$ cat config.mk
export PLATFORM = ihp-sg13g2
export DESIGN_NAME = qspi_tx_serializer
export DESIGN_NICKNAME = d
export VERILOG_FILES = /design/src/rtl/qspi_pkg.sv /design/src/rtl/qspi_clk_div.sv /design/src/rtl/qspi_tx_serializer.sv
export SDC_FILE = /design/constraint.sdc
export NUM_CORES = 1
export LEC_CHECK = 0
export ABC_AREA = 1
export ABC_CLOCK_PERIOD_IN_PS = 4090
export BUFFER_PORTS_ARGS = -buffer_cell sg13g2_buf_2
export CORE_AREA = 18 18 125 128
export CTS_BUF_LIST = sg13g2_buf_4
export DETAILED_ROUTE_END_ITERATION = 6
export DIE_AREA = 0 0 143 146
export PLACE_DENSITY = 0.88
export SYNTH_ARGS = -nofsm -noshare
export SYNTH_HDL_FRONTEND = slang
export SYNTH_SLANG_ARGS = --single-unit
$ cat constraint.sdc
create_clock -name clk -period 4.09 [get_ports clk]
set_input_delay 0 -clock clk [delete_from_list [all_inputs] [get_ports clk]]
set_output_delay 0 -clock clk [all_outputs]
set_load 0.03 [all_outputs]
$ cat src/rtl/qspi_pkg.sv
`default_nettype none
// ============================================================
// Module   : qspi_pkg
// Brief    : Lane modes, FSM encoding and lane-width helper
// Revision : 1.0
// ============================================================
package qspi_pkg;

  localparam logic [1:0] LANE_SINGLE = 2'b00;
  localparam logic [1:0] LANE_DUAL   = 2'b01;
  localparam logic [1:0] LANE_QUAD   = 2'b10;

  typedef enum logic [2:0] {
    ST_IDLE   = 3'd0,
    ST_FETCH  = 3'd1,
    ST_LOAD   = 3'd2,
    ST_SHIFT  = 3'd3,
    ST_FINISH = 3'd4
  } state_t;

  // Reserved mode 2'b11 falls back to single lane.
  function automatic logic [2:0] lane_width(input logic [1:0] mode);
    case (mode)
      LANE_DUAL: return 3'd2;
      LANE_QUAD: return 3'd4;
      default:   return 3'd1;
    endcase
  endfunction

endpackage
`default_nettype wire

$ cat src/rtl/qspi_clk_div.sv
`default_nettype none
// ============================================================
// Module   : qspi_clk_div
// Brief    : SCLK generator (mode 0) with edge strobes, idles low
// Revision : 1.0
// ============================================================
module qspi_clk_div #(
  parameter int DIV_HALF = 2
) (
  input  logic clk,
  input  logic rst_n,
  input  logic en,
  output logic sclk,
  output logic sclk_rise,
  output logic sclk_fall
);

  localparam int CNT_W = (DIV_HALF > 1) ? $clog2(DIV_HALF) : 1;
  localparam logic [CNT_W-1:0] C_LAST = CNT_W'(DIV_HALF - 1);

  logic [CNT_W-1:0] r_cnt;
  logic             r_sclk;
  logic             w_wrap;

  assign w_wrap = en && (r_cnt == C_LAST);

  always_ff @(posedge clk or negedge rst_n) begin
    if (!rst_n) begin
      r_cnt  <= '0;
      r_sclk <= 1'b0;
    end else if (!en) begin
      r_cnt  <= '0;
      r_sclk <= 1'b0;
    end else if (w_wrap) begin
      r_cnt  <= '0;
      r_sclk <= ~r_sclk;
    end else begin
      r_cnt  <= r_cnt + CNT_W'(1);
    end
  end

  // Strobes mark the clk cycle whose closing edge toggles sclk.
  assign sclk      = r_sclk;
  assign sclk_rise = w_wrap & ~r_sclk;
  assign sclk_fall = w_wrap &  r_sclk;

endmodule
`default_nettype wire

$ cat src/rtl/qspi_tx_serializer.sv
`default_nettype none
// ============================================================
// Module   : qspi_tx_serializer
// Brief    : Pops TX fifo words and shifts them MSB-first onto QSPI lanes
// Revision : 1.0
// ============================================================
module qspi_tx_serializer
  import qspi_pkg::*;
#(
  parameter int DIV_HALF = 2,
  parameter int CNT_W    = 16
) (
  input  logic             clk,
  input  logic             rst_n,
  input  logic             start,
  input  logic             abort,
  input  logic [CNT_W-1:0] byte_count,
  input  logic [1:0]       lane_mode,
  output logic             fifo_rd_en,
  input  logic [31:0]      fifo_rdata,
  input  logic             fifo_empty,
  output logic             sclk,
  output logic [3:0]       io_out,
  output logic [3:0]       io_oe,
  output logic             busy,
  output logic             stall,
  output logic             done
);

  state_t           r_state;
  state_t           w_next;
  logic [1:0]       r_mode;
  logic [CNT_W-1:0] r_bytes_left;
  logic [5:0]       r_bits_left;
  logic [31:0]      r_shreg;
  logic             r_first_sent;
  logic [2:0]       w_width;
  logic             w_rd_en;
  logic             w_div_en;
  logic             w_sclk_rise;
  logic             w_sclk_fall;
  logic             w_word_end;

  assign w_width    = lane_width(r_mode);
  assign w_div_en   = (r_state == ST_SHIFT) && !abort;
  assign w_word_end = (r_state == ST_SHIFT) && w_sclk_fall &&
                      (r_bits_left == {3'b000, w_width});

  qspi_clk_div #(.DIV_HALF(DIV_HALF)) u_clk_div (
    .clk       (clk),
    .rst_n     (rst_n),
    .en        (w_div_en),
    .sclk      (sclk),
    .sclk_rise (w_sclk_rise),
    .sclk_fall (w_sclk_fall)
  );

  always_ff @(posedge clk or negedge rst_n) begin
    if (!rst_n) r_state <= ST_IDLE;
    else        r_state <= w_next;
  end

  always_comb begin
    w_next  = r_state;
    w_rd_en = 1'b0;
    case (r_state)
      ST_IDLE: begin
        if (start) w_next = (byte_count == '0) ? ST_FINISH : ST_FETCH;
      end
      ST_FETCH: begin
        if (!fifo_empty) begin
          w_rd_en = 1'b1;
          w_next  = ST_LOAD;
        end
      end
      ST_LOAD:   w_next = ST_SHIFT;
      ST_SHIFT: begin
        if (w_word_end) w_next = (r_bytes_left == '0) ? ST_FINISH : ST_FETCH;
      end
      ST_FINISH: w_next = ST_IDLE;
      default:   w_next = ST_IDLE;
    endcase
    if (abort) begin
      w_next  = ST_IDLE;
      w_rd_en = 1'b0;
    end
  end

  always_ff @(posedge clk or negedge rst_n) begin
    if (!rst_n) begin
      r_mode       <= LANE_SINGLE;
      r_bytes_left <= '0;
      r_bits_left  <= '0;
      r_shreg      <= '0;
      r_first_sent <= 1'b0;
    end else if (abort) begin
      r_mode       <= LANE_SINGLE;
      r_bytes_left <= '0;
      r_bits_left  <= '0;
      r_shreg      <= '0;
      r_first_sent <= 1'b0;
    end else begin
      case (r_state)
        ST_IDLE: begin
          if (start) begin
            r_bytes_left <= byte_count;
            r_mode       <= lane_mode;
            r_first_sent <= 1'b0;
          end
        end
        ST_LOAD: begin
          r_shreg <= fifo_rdata;
          // A short tail word only carries its top bytes.
          if (r_bytes_left > CNT_W'(3)) begin
            r_bits_left  <= 6'd32;
            r_bytes_left <= r_bytes_left - CNT_W'(4);
          end else begin
            r_bits_left  <= {1'b0, r_bytes_left[1:0], 3'b000};
            r_bytes_left <= '0;
          end
        end
        ST_SHIFT: begin
          if (w_sclk_rise) r_first_sent <= 1'b1;
          if (w_sclk_fall) begin
            r_shreg     <= r_shreg << w_width;
            r_bits_left <= r_bits_left - {3'b000, w_width};
          end
        end
        default: ;
      endcase
    end
  end

  assign fifo_rd_en = w_rd_en;
  assign busy       = (r_state == ST_FETCH) || (r_state == ST_LOAD) || (r_state == ST_SHIFT);
  assign stall      = (r_state == ST_FETCH) && fifo_empty && r_first_sent;
  assign done       = (r_state == ST_FINISH);

  always_comb begin
    io_out = 4'b0000;
    io_oe  = 4'b0000;
    if ((r_state == ST_SHIFT) || stall) begin
      case (w_width)
        3'd2:    io_oe = 4'b0011;
        3'd4:    io_oe = 4'b1111;
        default: io_oe = 4'b0001;
      endcase
    end
    if (r_state == ST_SHIFT) begin
      case (w_width)
        3'd2:    io_out = {2'b00, r_shreg[31:30]};
        3'd4:    io_out = r_shreg[31:28];
        default: io_out = {3'b000, r_shreg[31]};
      endcase
    end
  end

endmodule
`default_nettype wire

# --- Word-level counts from Yosys, hierarchy flattened ---
# Cells that the tools add are included.
totals:
  register_bits: 62
  output_inout_bits: 13
  input_bits: 55
  word_cells: 91
op_classes:
  n_eq_ne: 15
  muxes: 37
  n_reduce_logical: 23
  shift: 1
  n_addsub: 3
  n_bitwise: 3
  magnitude_cmp: 1
op_table:
  columns: ["cell", "count"]
  rows:
  - ["$mux W32", 2]
  - ["$pmux W32 S2", 1]
  - ["$mux W16", 3]
  - ["$logic_not A16 Y1", 2]
  - ["$pmux W16 S2", 1]
  - ["$shl A32 B3 Y32", 1]
  - ["$mux W3", 6]
  - ["$mux W6", 3]
  - ["$gt A16 B2 Y1 const B", 1]
  - ["$pmux W4 S2", 2]
  - ["$sub A16 B3 Y16 const B", 1]
  - ["$ne A3 B3 Y1 const B", 4]
  - ["$pmux W3 S4", 1]
  - ["$pmux W6 S2", 1]
  - ["$mux W1", 10]
  - ["$eq A3 B2 Y1 const B", 3]
  - ["$reduce_bool A3 Y1", 3]
  - ["$mux W4", 2]
  - ["$eq A3 B3 Y1 const B", 2]
  - ["$eq A6 B3 Y1", 1]
  - ["$logic_and A1 B1 Y1", 6]
  - ["$mux W2", 3]
  - ["$pmux W3 S2", 1]
  - ["$reduce_and A2 Y1", 3]
  - ["other kinds (15)", 20]

# --- Longest topological paths before layout ---
# Gate-level depths: netlist of run 1.
depth:
  ltp_word: 9
  mapped_depth: 14
  ltp_nobuf: 13

# --- Cells and area by module ---
# From an unflattened synthesis of run 1, not the netlist that was laid out.
hier_totals:
  hier_cells: 516
  hier_area_um2: 7072.7
by_module_without_submodules:
  columns: ["mod", "seq_area_each_um2", "area_per_inst_um2", "cells_per_inst", "instances"]
  rows:
  - ["qspi_tx_serializer", 2939.3, 6896.7, 505, 1]
  - ["qspi_clk_div", 98.0, 176.0, 11, 1]

# --- Worst setup path before layout of run 1 ---
# OpenSTA, ideal clock, no wires.
synth_path:
  path_kind: "register to register"
  startpoint: "register r_bytes_left[2]"
  endpoint: "register r_bytes_left[9]"
  setup_ns: 0.123
  n_path_buf: 1
  setup_slack_ns: 2.662
  period_less_slack_ns: 1.428
  arrival_ns: 1.305
  stages_incl_launch_ff: 12
  required_ns: 3.967
  cell_sequence: "dfrbpq_1 -> nor2_2 -> nand4_1 -> nor3_2 -> nand3_1 -> nor3_2 -> nand2_2 -> nand2_2 -> inv_4 -> buf_16 -> nand2_2 -> a21oi_2"
synth_between:
  elab_chain_len: 4
  elab_cells_between_ends: 5
  cone_classes: "add/sub: 1; order compare: 1; mux: 3"
synth_rtl:
  columns: ["element", "line_no", "text"]
  rows:
  - ["start: declaration", "qspi_tx_serializer.sv:33", "logic [CNT_W-1:0] r_bytes_left;"]
  - ["start signal: assignment", "qspi_tx_serializer.sv:106", "r_bytes_left <= byte_count;"]
  - ["start signal: assignment", "qspi_tx_serializer.sv:116", "r_bytes_left <= r_bytes_left - CNT_W'(4);"]
  - ["$sub A16 B3 Y16 or $gt A16 B2 Y1 (tied branches)", "qspi_tx_serializer.sv:116, qspi_tx_serializer.sv:114", null]
  - ["$mux W16 (*)", "qspi_tx_serializer.sv:114", "if (r_bytes_left > CNT_W'(3)) begin"]
  - ["$pmux W16 S2 (*)", "qspi_tx_serializer.sv:103", "case (r_state)"]
  - ["$mux W16 (*)", "qspi_tx_serializer.sv:96", "end else if (abort) begin"]
# Mark *: on every way between the ends. The rest lies on a longest branch, timed or not.
# A chain may end at the register's enable or synchronous reset.

# --- Worst setup path in the final report of run 1 ---
layout_path:
  startpoint: "register r_state[1]"
  endpoint: "register r_shreg[2]"
layout_between:
  elab_chain_len: 6
  elab_cells_between_ends: 10
  cone_classes: "eq/ne: 3; mux: 2; bitwise: 1; reduce/logical: 4"
layout_rtl:
  columns: ["element", "line_no", "text"]
  rows:
  - ["start: declaration", "qspi_tx_serializer.sv:30", "state_t r_state;"]
  - ["start signal: assignment", "qspi_tx_serializer.sv:60", "else r_state <= w_next;"]
  - ["$eq A3 B2 Y1", "qspi_tx_serializer.sv:45, qspi_tx_serializer.sv:103", null]
  - ["$logic_and A1 B1 Y1", "qspi_tx_serializer.sv:45", "assign w_div_en = (r_state == ST_SHIFT) && !abort;"]
  - ["$logic_and A1 B1 Y1", "qspi_clk_div.sv:25", "assign w_wrap = en && (r_cnt == C_LAST);"]
  - ["$and A1 B1 Y1", "qspi_clk_div.sv:45", "assign sclk_fall = w_wrap & r_sclk;"]
  - ["$ne A3 B3 Y1 (no line)", null, null]
  - ["$reduce_and A2 Y1 (no line)", null, null]
  - ["end signal: assignment", "qspi_tx_serializer.sv:112", "r_shreg <= fifo_rdata;"]
  - ["end signal: assignment", "qspi_tx_serializer.sv:125", "r_shreg <= r_shreg << w_width;"]
  - ["end: declaration", "qspi_tx_serializer.sv:35", "logic [31:0] r_shreg;"]
# Several ways; a longest one is shown, not always the timed one.

==> impl_metrics.csv, run 1 <==
group,metric,value,unit
grt,grt_overflow_total,0,
drt,postRouteAntennaNets,0,
critical_path,cp-startpoint,"r_state[1]$_DFFE_PN0P_",
critical_path,cp_slowest_cell,"buf_1",
floorplan,die_x,143,um
yosys,ys_top_cells_by_area,"dfrbpq_1, o21ai_1, a22oi_1, nand2_1, a21oi_1",
drt,drt-initial-drc-count,555,
critical_path,path_class,"reg2reg",
yosys,synth_area,7040,um^2
critical_path,path_max_fanout,8,
power,swShare,31.5,%
yosys,yosysMostFrequentCell,"dfrbpq_1",
cts,clkTransAtPathRegs,40,ps
critical_path,critical-path-max-stage-delay,220,ps
cts,cts_buffer_depth,2,
sta,hold_viol,0,
yosys,synth_cell_type_count,27,
floorplan,die_area,20900,um^2
power,power_frac_clock,13.8,%
cts,clock-sinks,62,
power,power.total,2.14,mW
floorplan,rows,28,
power,pwr_density_cell,246,nW/um^2
sta,post-route-min-period,2230,ps
cts,h-tree-depth,4,
critical_path,end_kind,"flip-flop",
drt,wire_per_inst,25.5,um
yosys,ys_ff_latch,62,
sta,tightest_slew,310,ps
placement,numPortBuffers,67,
yosys,yosys_warnings,1,
yosys,syn_inst,515,
power,p_leak,225,nW
grt,antenna_found_initial,0,
power,vdd_drop_max,0.00411,V
cts,cts.repair.resized,0,
critical_path,critPathMostFrequentCell,"buf_1",
grt,grt_pass1_vias,4183,
power,internal-power,1.46,mW
drt,viasPerCell,6.70,
yosys,yosys.area.top_type,"dfrbpq_1",
sta,final.setup.tns,0,ps
floorplan,start_util,62.5,%
critical_path,arrival,2370,ps
critical_path,critPathBufInv,8,
floorplan,die_y,146,um
worst_hold_path,hold_path.class,"in2reg",
drt,drtPass1Iterations,5,
critical_path,crit_family,"buffers and inverters",
yosys,synth_top_area_share,43.1,%
power,combPwrFrac,31.5,%
placement,globalplace.congestion,0.510,
placement,place_inst,595,
placement,dpl_cell_area,7690,um^2
cts,postCtsSetupRepairBufs,0,
floorplan,pin_count,68,
grt,grtUsageTotal,11.1,%
cts,clockRootBuffer,"buf_4",
cts,holdBufCountCts,45,
placement,hpwlAfterDp,12300,um
power,switchingPower,0.673,mW
cells_and_area,syn_to_final_growth,23.4,%
critical_path,r2r-start,"r_state[1]$_DFFE_PN0P_",
drt,wl_metal4,1620,um
drt,wl_metal3,6980,um
floorplan,nWellTaps,0,
sta,slew_headroom,87.6,%
drt,route.detailed.drc,0,
grt,grt_max_degree,17,
sta,setup_viol,0,
worst_hold_path,worstHoldStart,"byte_count[10]",
cells_and_area,nNetsFinal,715,
drt,routed.top_layer,"Metal5",
sta,final.setup_skew,7.90,ps
yosys,yosysSeqAreaShare,43.1,%
drt,vias,4422,
status,violations,"max-fanout violations",
cts,cts_tree,"built",
cts,clk_latency,280,ps
yosys,synth.net_count,570,
cells_and_area,fillers,468,
yosys,synth.avg_cell_area,13.7,um^2
grt,grt_pass1_wl,26800,um
cells_and_area,final_area,8690,um^2
critical_path,crit_path_cell_trace,"inv_1 > nor2_1 > inv_1 > nor2_1 > inv_2 > nor2_1 > buf_1 > o21ai_1 > nand2_1 > buf_1 > buf_1 > buf_1 > buf_1 > a221oi_1 > a21oi_1",
status,status,"finished, violations left",
sta,drv_slew,0,
cells_and_area,drive_gt1_share,17.3,%
critical_path,critPathLaunchType,"flip-flop",
cts,cts_inserted_buffers,17,
sta,min_period_over_period,54.4,%
cells_and_area,diodes,0,
yosys,ys_top_cells_by_count,"dfrbpq_1, inv_1, nand2_1",
drt,drt-total-wl,16900,um
power,seqPwrFrac,54.8,%
yosys,synthFlopType,"dfrbpq_1",
drt,wl_metal2,8200,um
sta,rsz0062_at_grt,"no",
flow_run,max_cap_viol_count,0,
critical_path,crit_required,4230,ps
floorplan,core,11300,um^2
sta,drv_fanout,1,
sta,fmax,0.449,GHz
cells_and_area,final_cells,660,
[final cells by class]
class	instances	area, um^2	area share, %
clock buffer	17	247	2.84
clock inverter	2	10.9	0.125
inverter	63	352	4.05
multi-input combinational	363	3400	39.1
sequential	62	3040	34.9
timing repair buffer	153	1650	19.0
[cell families after synthesis]
logic type | after synthesis | synth area share (%)
simple gates | 184 | 21.6
compound gates | 168 | 24.4
buf+inv | 90 | 8.63
flops | 62 | 43.1
xor+xnor | 11 | 2.27
[routing by layer]
layer | up-vias | global-route usage [%]
Metal4 | 9 | 0.563
Metal2 | 2004 | 28.4
Metal3 | 305 | 16.7
Metal5 | - | 0
Metal1 | 2104 | -
[metrics by stage]
step / util (%) / hold slack (ps) / worst slack, ps
floorplan: - / 79.6 / 2660
global placement: 68.1 / 176 / 2170
detailed placement: 68.1 / 185 / 1980
CTS: 76.9 / 0.355 / 1960
global route: 77.1 / 3.84 / 1620
finish: 77.1 / 7.78 / 1860
[power by group through the flow]
stage,clock network [mW],logic (mW),registers [mW]
after floorplan,0,0.471,1.14
after global placement,0,0.592,1.17
after detailed placement,0,0.617,1.17
after CTS,0.297,0.646,1.17
after global routing,0.324,0.739,1.19
final,0.294,0.672,1.17
[flip-flops by register name, summed over array words and instances, names as in the netlist]
register         flops
u_clk_div.sclk       1
r_bits_left          6
r_state              3
r_bytes_left        16
r_mode               2
r_first_sent         1
u_clk_div.r_cnt      1
r_shreg             32
[layout by cell type (no fill, tap or decap), types with 3 or more instances in the layout]
cell	netlist	routed
a21oi_2	10	10
xnor2_1	10	10
nand3_1	17	17
nand4_1	3	3
buf_4	1	17
dfrbpq_1	62	62
buf_1	17	40
nand2_2	13	13
a221oi_1	11	11
dlygate4sd3_1	0	46
buf_2	8	67
nor2b_1	5	5
a22oi_1	45	45
nor2_1	56	56
nand2b_1	9	9
nand2_1	58	58
nor3_1	12	12
o21ai_1	57	57
inv_1	60	62
a21oi_1	45	45
nor4_1	5	5
[final timing paths]
check / endpoint / slack, ps / depth (start not counted)
min reg2reg: u_clk_div.r_cnt$_DFF_PN0_ / 260 / 1
min: r_bytes_left[10]$_DFFE_PN0P_ / 8 / 3
max in group asynchronous: r_bytes_left[9]$_DFFE_PN0P_ / 3200 / 4
max: r_shreg[2]$_DFFE_PN0P_ / 1860 / 15
max reg2reg: r_shreg[2]$_DFFE_PN0P_ / 1860 / 15
min in group asynchronous: r_shreg[3]$_DFFE_PN0P_ / 320 / 2
[tightest hold or removal path: stages]
cell	delay, ps
buf_2	60
o21ai_1	90
a21oi_2	70
No activity file was read; power rests on OpenSTA's default activity.
==> run 2, diff against run 1 <==
Settings changed: ABC_CLOCK_PERIOD_IN_PS 4090 to 2200, CORE_AREA 18 18 125 128 to 18 18 129 132, DIE_AREA 0 0 143 146 to 0 0 147 150, PLACE_DENSITY 0.88 to 0.82.
Clock period 4.09 ns to 2.2 ns, I/O delays scaled along.
==> run 2 against run 1 <==
The run still ends with max-fanout violations unresolved. Cell count up 0.76%. Setup slack lost 1500 ps. Combinational power grew 85%. Clock skew barely moved. Via count decreased by 2.8%. Core utilization decreased by 4.9 points. Routed wire length shrank 3.6%. Global-route usage shrank 0.94 points. Clock power increased by 85%. Die area rose by 5.6%. Critical path depth shrank 2. Flip-flop and latch count unchanged. Critical path type unchanged. Largest power group unchanged. Highest routed layer unchanged.
==> impl_metrics.csv, run 2 (same netlist as run 1, synthesis figures left out) <==
group,metric,value,unit
cells_and_area,drive_gt1_share,17.1,%
power,vdd_drop_max,0.00917,V
drt,routed.top_layer,"Metal5",
power,p_leak,270,nW
grt,grt_max_degree,17,
drt,wl_metal2,8340,um
drt,wl_metal3,6600,um
critical_path,end_kind,"flip-flop",
cts,holdBufCountCts,47,
drt,drtPass1Iterations,5,
critical_path,critPathBufInv,5,
floorplan,die_y,150,um
floorplan,core,12100,um^2
cells_and_area,nNetsFinal,720,
cts,cts_buffer_depth,2,
power,switchingPower,1.23,mW
drt,wire_per_inst,24.4,um
critical_path,path_max_fanout,8,
cells_and_area,syn_to_final_growth,24.1,%
power,swShare,31.1,%
cts,clock-sinks,62,
cells_and_area,reg_top3,"r_shreg: 32 flops, r_bytes_left: 16 flops, r_bits_left: 6 flops",
grt,grt_overflow_total,0,
sta,whs,19.5,ps
grt,antenna_found_initial,0,
sta,slew_headroom,84.4,%
cts,clockRootBuffer,"buf_4",
sta,min_period_over_period,83.2,%
cells_and_area,largest_reg_flops,32,
cts,clkTransAtPathRegs,40,ps
sta,final.setup_skew,7.86,ps
drt,drt-total-wl,16200,um
critical_path,crit_path_cell_trace,"inv_1 > nor2_1 > inv_1 > nor2_1 > inv_2 > nor2_1 > inv_2 > nor2_1 > buf_1 > nand3_1 > o21ai_1 > nor3_1 > a21oi_1",
power,internal-power,2.72,mW
placement,numPortBuffers,67,
floorplan,pin_count,68,
drt,route.detailed.drc,0,
critical_path,crit_family,"simple AND/OR/NAND/NOR gates",
placement,hpwlAfterDp,12100,um
power,combPwrFrac,31.4,%
grt,grt_pass1_wl,25900,um
drt,wl_metal4,1230,um
cts,postCtsSetupRepairBufs,0,
floorplan,die_area,22100,um^2
drt,postRouteAntennaNets,0,
critical_path,critical-path-max-stage-delay,260,ps
critical_path,crit_required,2350,ps
worst_hold_path,hold_path.class,"in2reg",
grt,grtUsageTotal,10.2,%
cells_and_area,final_common_cell,"buf_2",
critical_path,path_class,"reg2reg",
sta,tightest_slew,391,ps
status,status,"finished, violations left",
cts,clk_latency,280,ps
sta,drv_fanout,1,
placement,globalplace.congestion,0.505,
status,violations,"max-fanout violations",
cells_and_area,fin_util,72.2,%
sta,fmax,0.546,GHz
power,power_frac_clock,13.7,%
critical_path,critPathMostFrequentCell,"nor2_1",
drt,vias,4297,
sta,rsz0062_at_grt,"no",
critical_path,cp_slowest_cell,"nor2_1",
floorplan,nWellTaps,0,
cts,cts.repair.resized,0,
sta,setup_viol,0,
drt,drt-initial-drc-count,468,
drt,viasPerCell,6.46,
flow_run,max_cap_viol_count,0,
sta,hold_viol,0,
floorplan,start_util,58.2,%
cts,h-tree-depth,4,
cells_and_area,layout_common_cells,"buf_2, inv_1, dfrbpq_1, nand2_1, o21ai_1",
sta,post-route-min-period,1830,ps
sta,drv_slew,0,
floorplan,die_x,147,um
sta,final.setup.tns,0,ps
cts,cts_inserted_buffers,17,
critical_path,critPathLaunchType,"flip-flop",
grt,grt_pass1_vias,4209,
cells_and_area,top_register,"r_shreg",
cells_and_area,diodes,0,
power,seqPwrFrac,54.9,%
critical_path,arrival,1980,ps
power,pwr_density_cell,453,nW/um^2
cts,cts_tree,"built",
floorplan,rows,29,
-- run 2: power groups by stage --
stage / Clock [mW] / Combinational (mW) / Sequential [mW]
after CTS: 0.554 / 1.21 / 2.17
final: 0.543 / 1.24 / 2.17
after floorplan: 0 / 0.876 / 2.12
after global placement: 0 / 1.11 / 2.17
after detailed placement: 0 / 1.15 / 2.18
after global routing: 0.602 / 1.38 / 2.20
-- run 2: final cells by class --
cell class	count	area, um^2
clock buffers	17	247
clock inverters	2	10.9
fillers	566	3360
inverters	63	352
multi-input cells	363	3400
flip-flops and latches	62	3040
repair buffers	158	1690
-- run 2: stage by stage --
stage,area (um^2),std cells,setup slack [ps],total power [mW]
final,8740,665,369,3.96
after global routing,8740,665,168,4.18
after CTS,8740,665,399,3.93
after detailed placement,7710,599,419,3.33
after global placement,7710,599,540,3.28
after floorplan,7040,515,772,3.00
-- run 2: worst register-to-register path: cells and delay by family (launching register included) --
family                 cells  stage delay (ps)
and+or+nand+nor            6              780
AOI/OAI and AO/OA          2              130
buffers and inverters      5              590
DFF                        1              220
-- run 2: metal layers --
layer   vias up  track usage [%]
Metal3      224             14.7
Metal5        -                0
Metal2     1944             27.6
Metal1     2117                -
Metal4       12            0.194
-- run 2: worst paths after layout --
path | start | to | slack, ps | depth (start not counted)
min in group asynchronous | rst_n | r_first_sent$_DFFE_PN0P_ | 320 | 2
max reg2reg | r_state[1]$_DFFE_PN0P_ | r_shreg[25]$_DFFE_PN0P_ | 370 | 13
min | abort | r_state[0]$_DFFE_PN0P_ | 20 | 4
min reg2reg | u_clk_div.r_cnt$_DFF_PN0_ | u_clk_div.r_cnt$_DFF_PN0_ | 260 | 1
max in group asynchronous | rst_n | r_bytes_left[11]$_DFFE_PN0P_ | 1290 | 4
max | r_state[1]$_DFFE_PN0P_ | r_shreg[25]$_DFFE_PN0P_ | 370 | 13
==> run 3, diff against run 2 <==
Settings changed: ABC_CLOCK_PERIOD_IN_PS 2200 to 1850.
Clock period 2.2 ns to 1.85 ns, I/O delays scaled along.
==> run 3 against run 2 <==
The flow still finishes with violations (max-fanout violations). Sequential power rose by 19%. Final area grew 1.0%. Fmax grew 13%. Setup slack worse by 140 ps. Flip-flop and latch count is the same. Clock skew is 0.62 ps higher. Count of clock-buffer cells in the layout unchanged. Die area unchanged. Power rose by 19%. First-iteration DRC count down 22%. Largest power group unchanged. Highest routed layer unchanged.
==> impl_metrics.csv, run 3 (same netlist as run 1, synthesis figures left out) <==
group,metric,value,unit
cells_and_area,diodes,0,
cells_and_area,largest_reg_flops,32,
sta,post-route-min-period,1620,ps
critical_path,r2r_end,"r_shreg[31]$_DFFE_PN0P_",
cells_and_area,final_common_cell,"buf_2",
drt,viasPerCell,6.32,
sta,hold_viol,0,
grt,grt_max_degree,17,
sta,setup_ws,233,ps
critical_path,path_class,"reg2reg",
worst_hold_path,holdPathStages,4,
floorplan,rows,29,
floorplan,core,12100,um^2
critical_path,path_max_fanout,8,
power,swShare,31.1,%
cts,clockRootBuffer,"buf_4",
worst_hold_path,hold_end,"r_shreg[10]$_DFFE_PN0P_",
cells_and_area,fin_util,72.9,%
power,combPwrFrac,31.5,%
drt,wire_per_inst,24.0,um
power,power.total,4.71,mW
drt,drt-initial-drc-count,364,
floorplan,start_util,58.2,%
worst_hold_path,worstHoldStart,"fifo_rdata[10]",
floorplan,die_x,147,um
cts,clk_latency,280,ps
power,internal-power,3.25,mW
critical_path,arrival,1770,ps
sta,drv_slew,0,
grt,antenna_found_initial,0,
cts,cts_buffer_depth,2,
power,p_leak,264,nW
cts,clock-sinks,62,
grt,grtUsageTotal,10.3,%
sta,final.setup_skew,8.48,ps
drt,route.detailed.drc,0,
sta,tightest_slew,392,ps
placement,globalplace.congestion,0.511,
sta,fmax,0.619,GHz
sta,rsz0062_at_grt,"no",
cells_and_area,top_register,"r_shreg",
critical_path,reg2reg_slack,230,ps
drt,drt-total-wl,16200,um
sta,min_period_over_period,87.4,%
placement,dpl_cell_area,7750,um^2
floorplan,die_area,22100,um^2
cts,cts_tree,"built",
floorplan,pin_count,68,
worst_hold_path,hold_path.class,"in2reg",
cells_and_area,layout_common_cells,"buf_2, inv_1, dfrbpq_1, nand2_1, o21ai_1",
sta,setup_viol,0,
power,seqPwrFrac,54.7,%
critical_path,r2r-start,"r_state[1]$_DFFE_PN0P_",
sta,slew_headroom,84.4,%
cells_and_area,final_cells,673,
status,violations,"max-fanout violations",
drt,drtPass1Iterations,5,
cts,clkTransAtPathRegs,40,ps
critical_path,end_kind,"flip-flop",
floorplan,die_y,150,um
sta,whs,20.0,ps
cells_and_area,reg_top3,"r_shreg: 32 flops, r_bytes_left: 16 flops, r_bits_left: 6 flops",
grt,grt_overflow_total,0,
cells_and_area,final_area,8830,um^2
flow_run,max_cap_viol_count,0,
drt,vias,4254,
cells_and_area,syn_to_final_growth,25.3,%
placement,dpl_worst_slack,158,ps
cells_and_area,nNetsFinal,728,
critical_path,r2r.worst_path.cells,12,
power,power_frac_clock,13.8,%
critical_path,crit_required,2000,ps
placement,place_inst,603,
drt,postRouteAntennaNets,0,
cts,cts_inserted_buffers,17,
power,vdd_drop_max,0.0116,V
power,pwr_density_cell,534,nW/um^2
placement,hpwlAfterDp,12400,um
cts,h-tree-depth,4,
sta,drv_fanout,1,
grt,grt_pass1_vias,4210,
floorplan,nWellTaps,0,
status,status,"finished, violations left",
cells_and_area,drive_gt1_share,17.7,%
sta,final.setup.tns,0,ps
critical_path,critPathLaunchType,"flip-flop",
grt,grt_pass1_wl,26100,um
power,switchingPower,1.46,mW
placement,numPortBuffers,67,
[run 3: cell types whose count changed in the layout (fill, tap and decap cells not counted)]
cell	change
buf_2	+4
nor2_2	+1
dlygate4sd3_1	+2
buf_1	+2
nor2_1	-1
[run 3: layout make-up]
cell class,instances,area (um^2)
Clock buffer,17,247
Clock inverter,2,10.9
Fill cell,557,3270
Inverter,63,352
Multi-Input combinational cell,363,3400
Sequential cell,62,3040
Timing Repair Buffer,166,1780
[run 3: power groups by stage]
stage	logic, mW	registers [mW]	clock network (mW)
2_1_floorplan	1.04	2.52	0
3_3_place_gp	1.34	2.58	0
3_5_place_dp	1.39	2.59	0
4_1_cts	1.46	2.58	0.659
5_1_grt	1.66	2.61	0.720
6_report	1.49	2.58	0.652
[run 3: how the worst max path moves through the flow]
stage	end	from	slack (ps)	cells after the start
after global routing	r_shreg[3]$_DFFE_PN0P_	r_state[1]$_DFFE_PN0P_	40	12
after CTS	r_shreg[26]$_DFFE_PN0P_	r_state[1]$_DFFE_PN0P_	150	12
after detailed placement	r_shreg[31]$_DFFE_PN0P_	r_state[1]$_DFFE_PN0P_	160	12
after floorplan	r_bytes_left[9]$_DFFE_PN0P_	r_bytes_left[2]$_DFFE_PN0P_	420	11
after global placement	r_bytes_left[7]$_DFFE_PN0P_	r_bytes_left[2]$_DFFE_PN0P_	220	11
final	r_shreg[31]$_DFFE_PN0P_	r_state[1]$_DFFE_PN0P_	230	12
[run 3: layer usage]
metal / wire, um / vias to the layer above / part of all wire, % / track usage, %
Metal5: 11 / - / 0.068 / 0
Metal4: 1080 / 4 / 6.7 / 0.602
Metal3: 6790 / 192 / 42 / 15.2
Metal2: 8270 / 1931 / 51 / 27.2
Metal1: - / 2127 / - / -
[run 3: timing repair]
item,4_1_cts,5_1_grt
hold endpoints to repair,48,1
hold buffers,48,1
gates resized for setup,0,1
endpoints found under the setup margin,0,34
setup buffers,0,2
[run 3: critical path, cell delays in order, from the launching register on]
cell      delay [ps]
dfrbpq_1         210
inv_1             50
nor2_1            80
inv_1             80
nor2_1           110
inv_2             90
nor2_2           140
o21ai_1          100
nand2_1          110
buf_1            180
buf_1            200
a21oi_1           60
a22oi_1           80
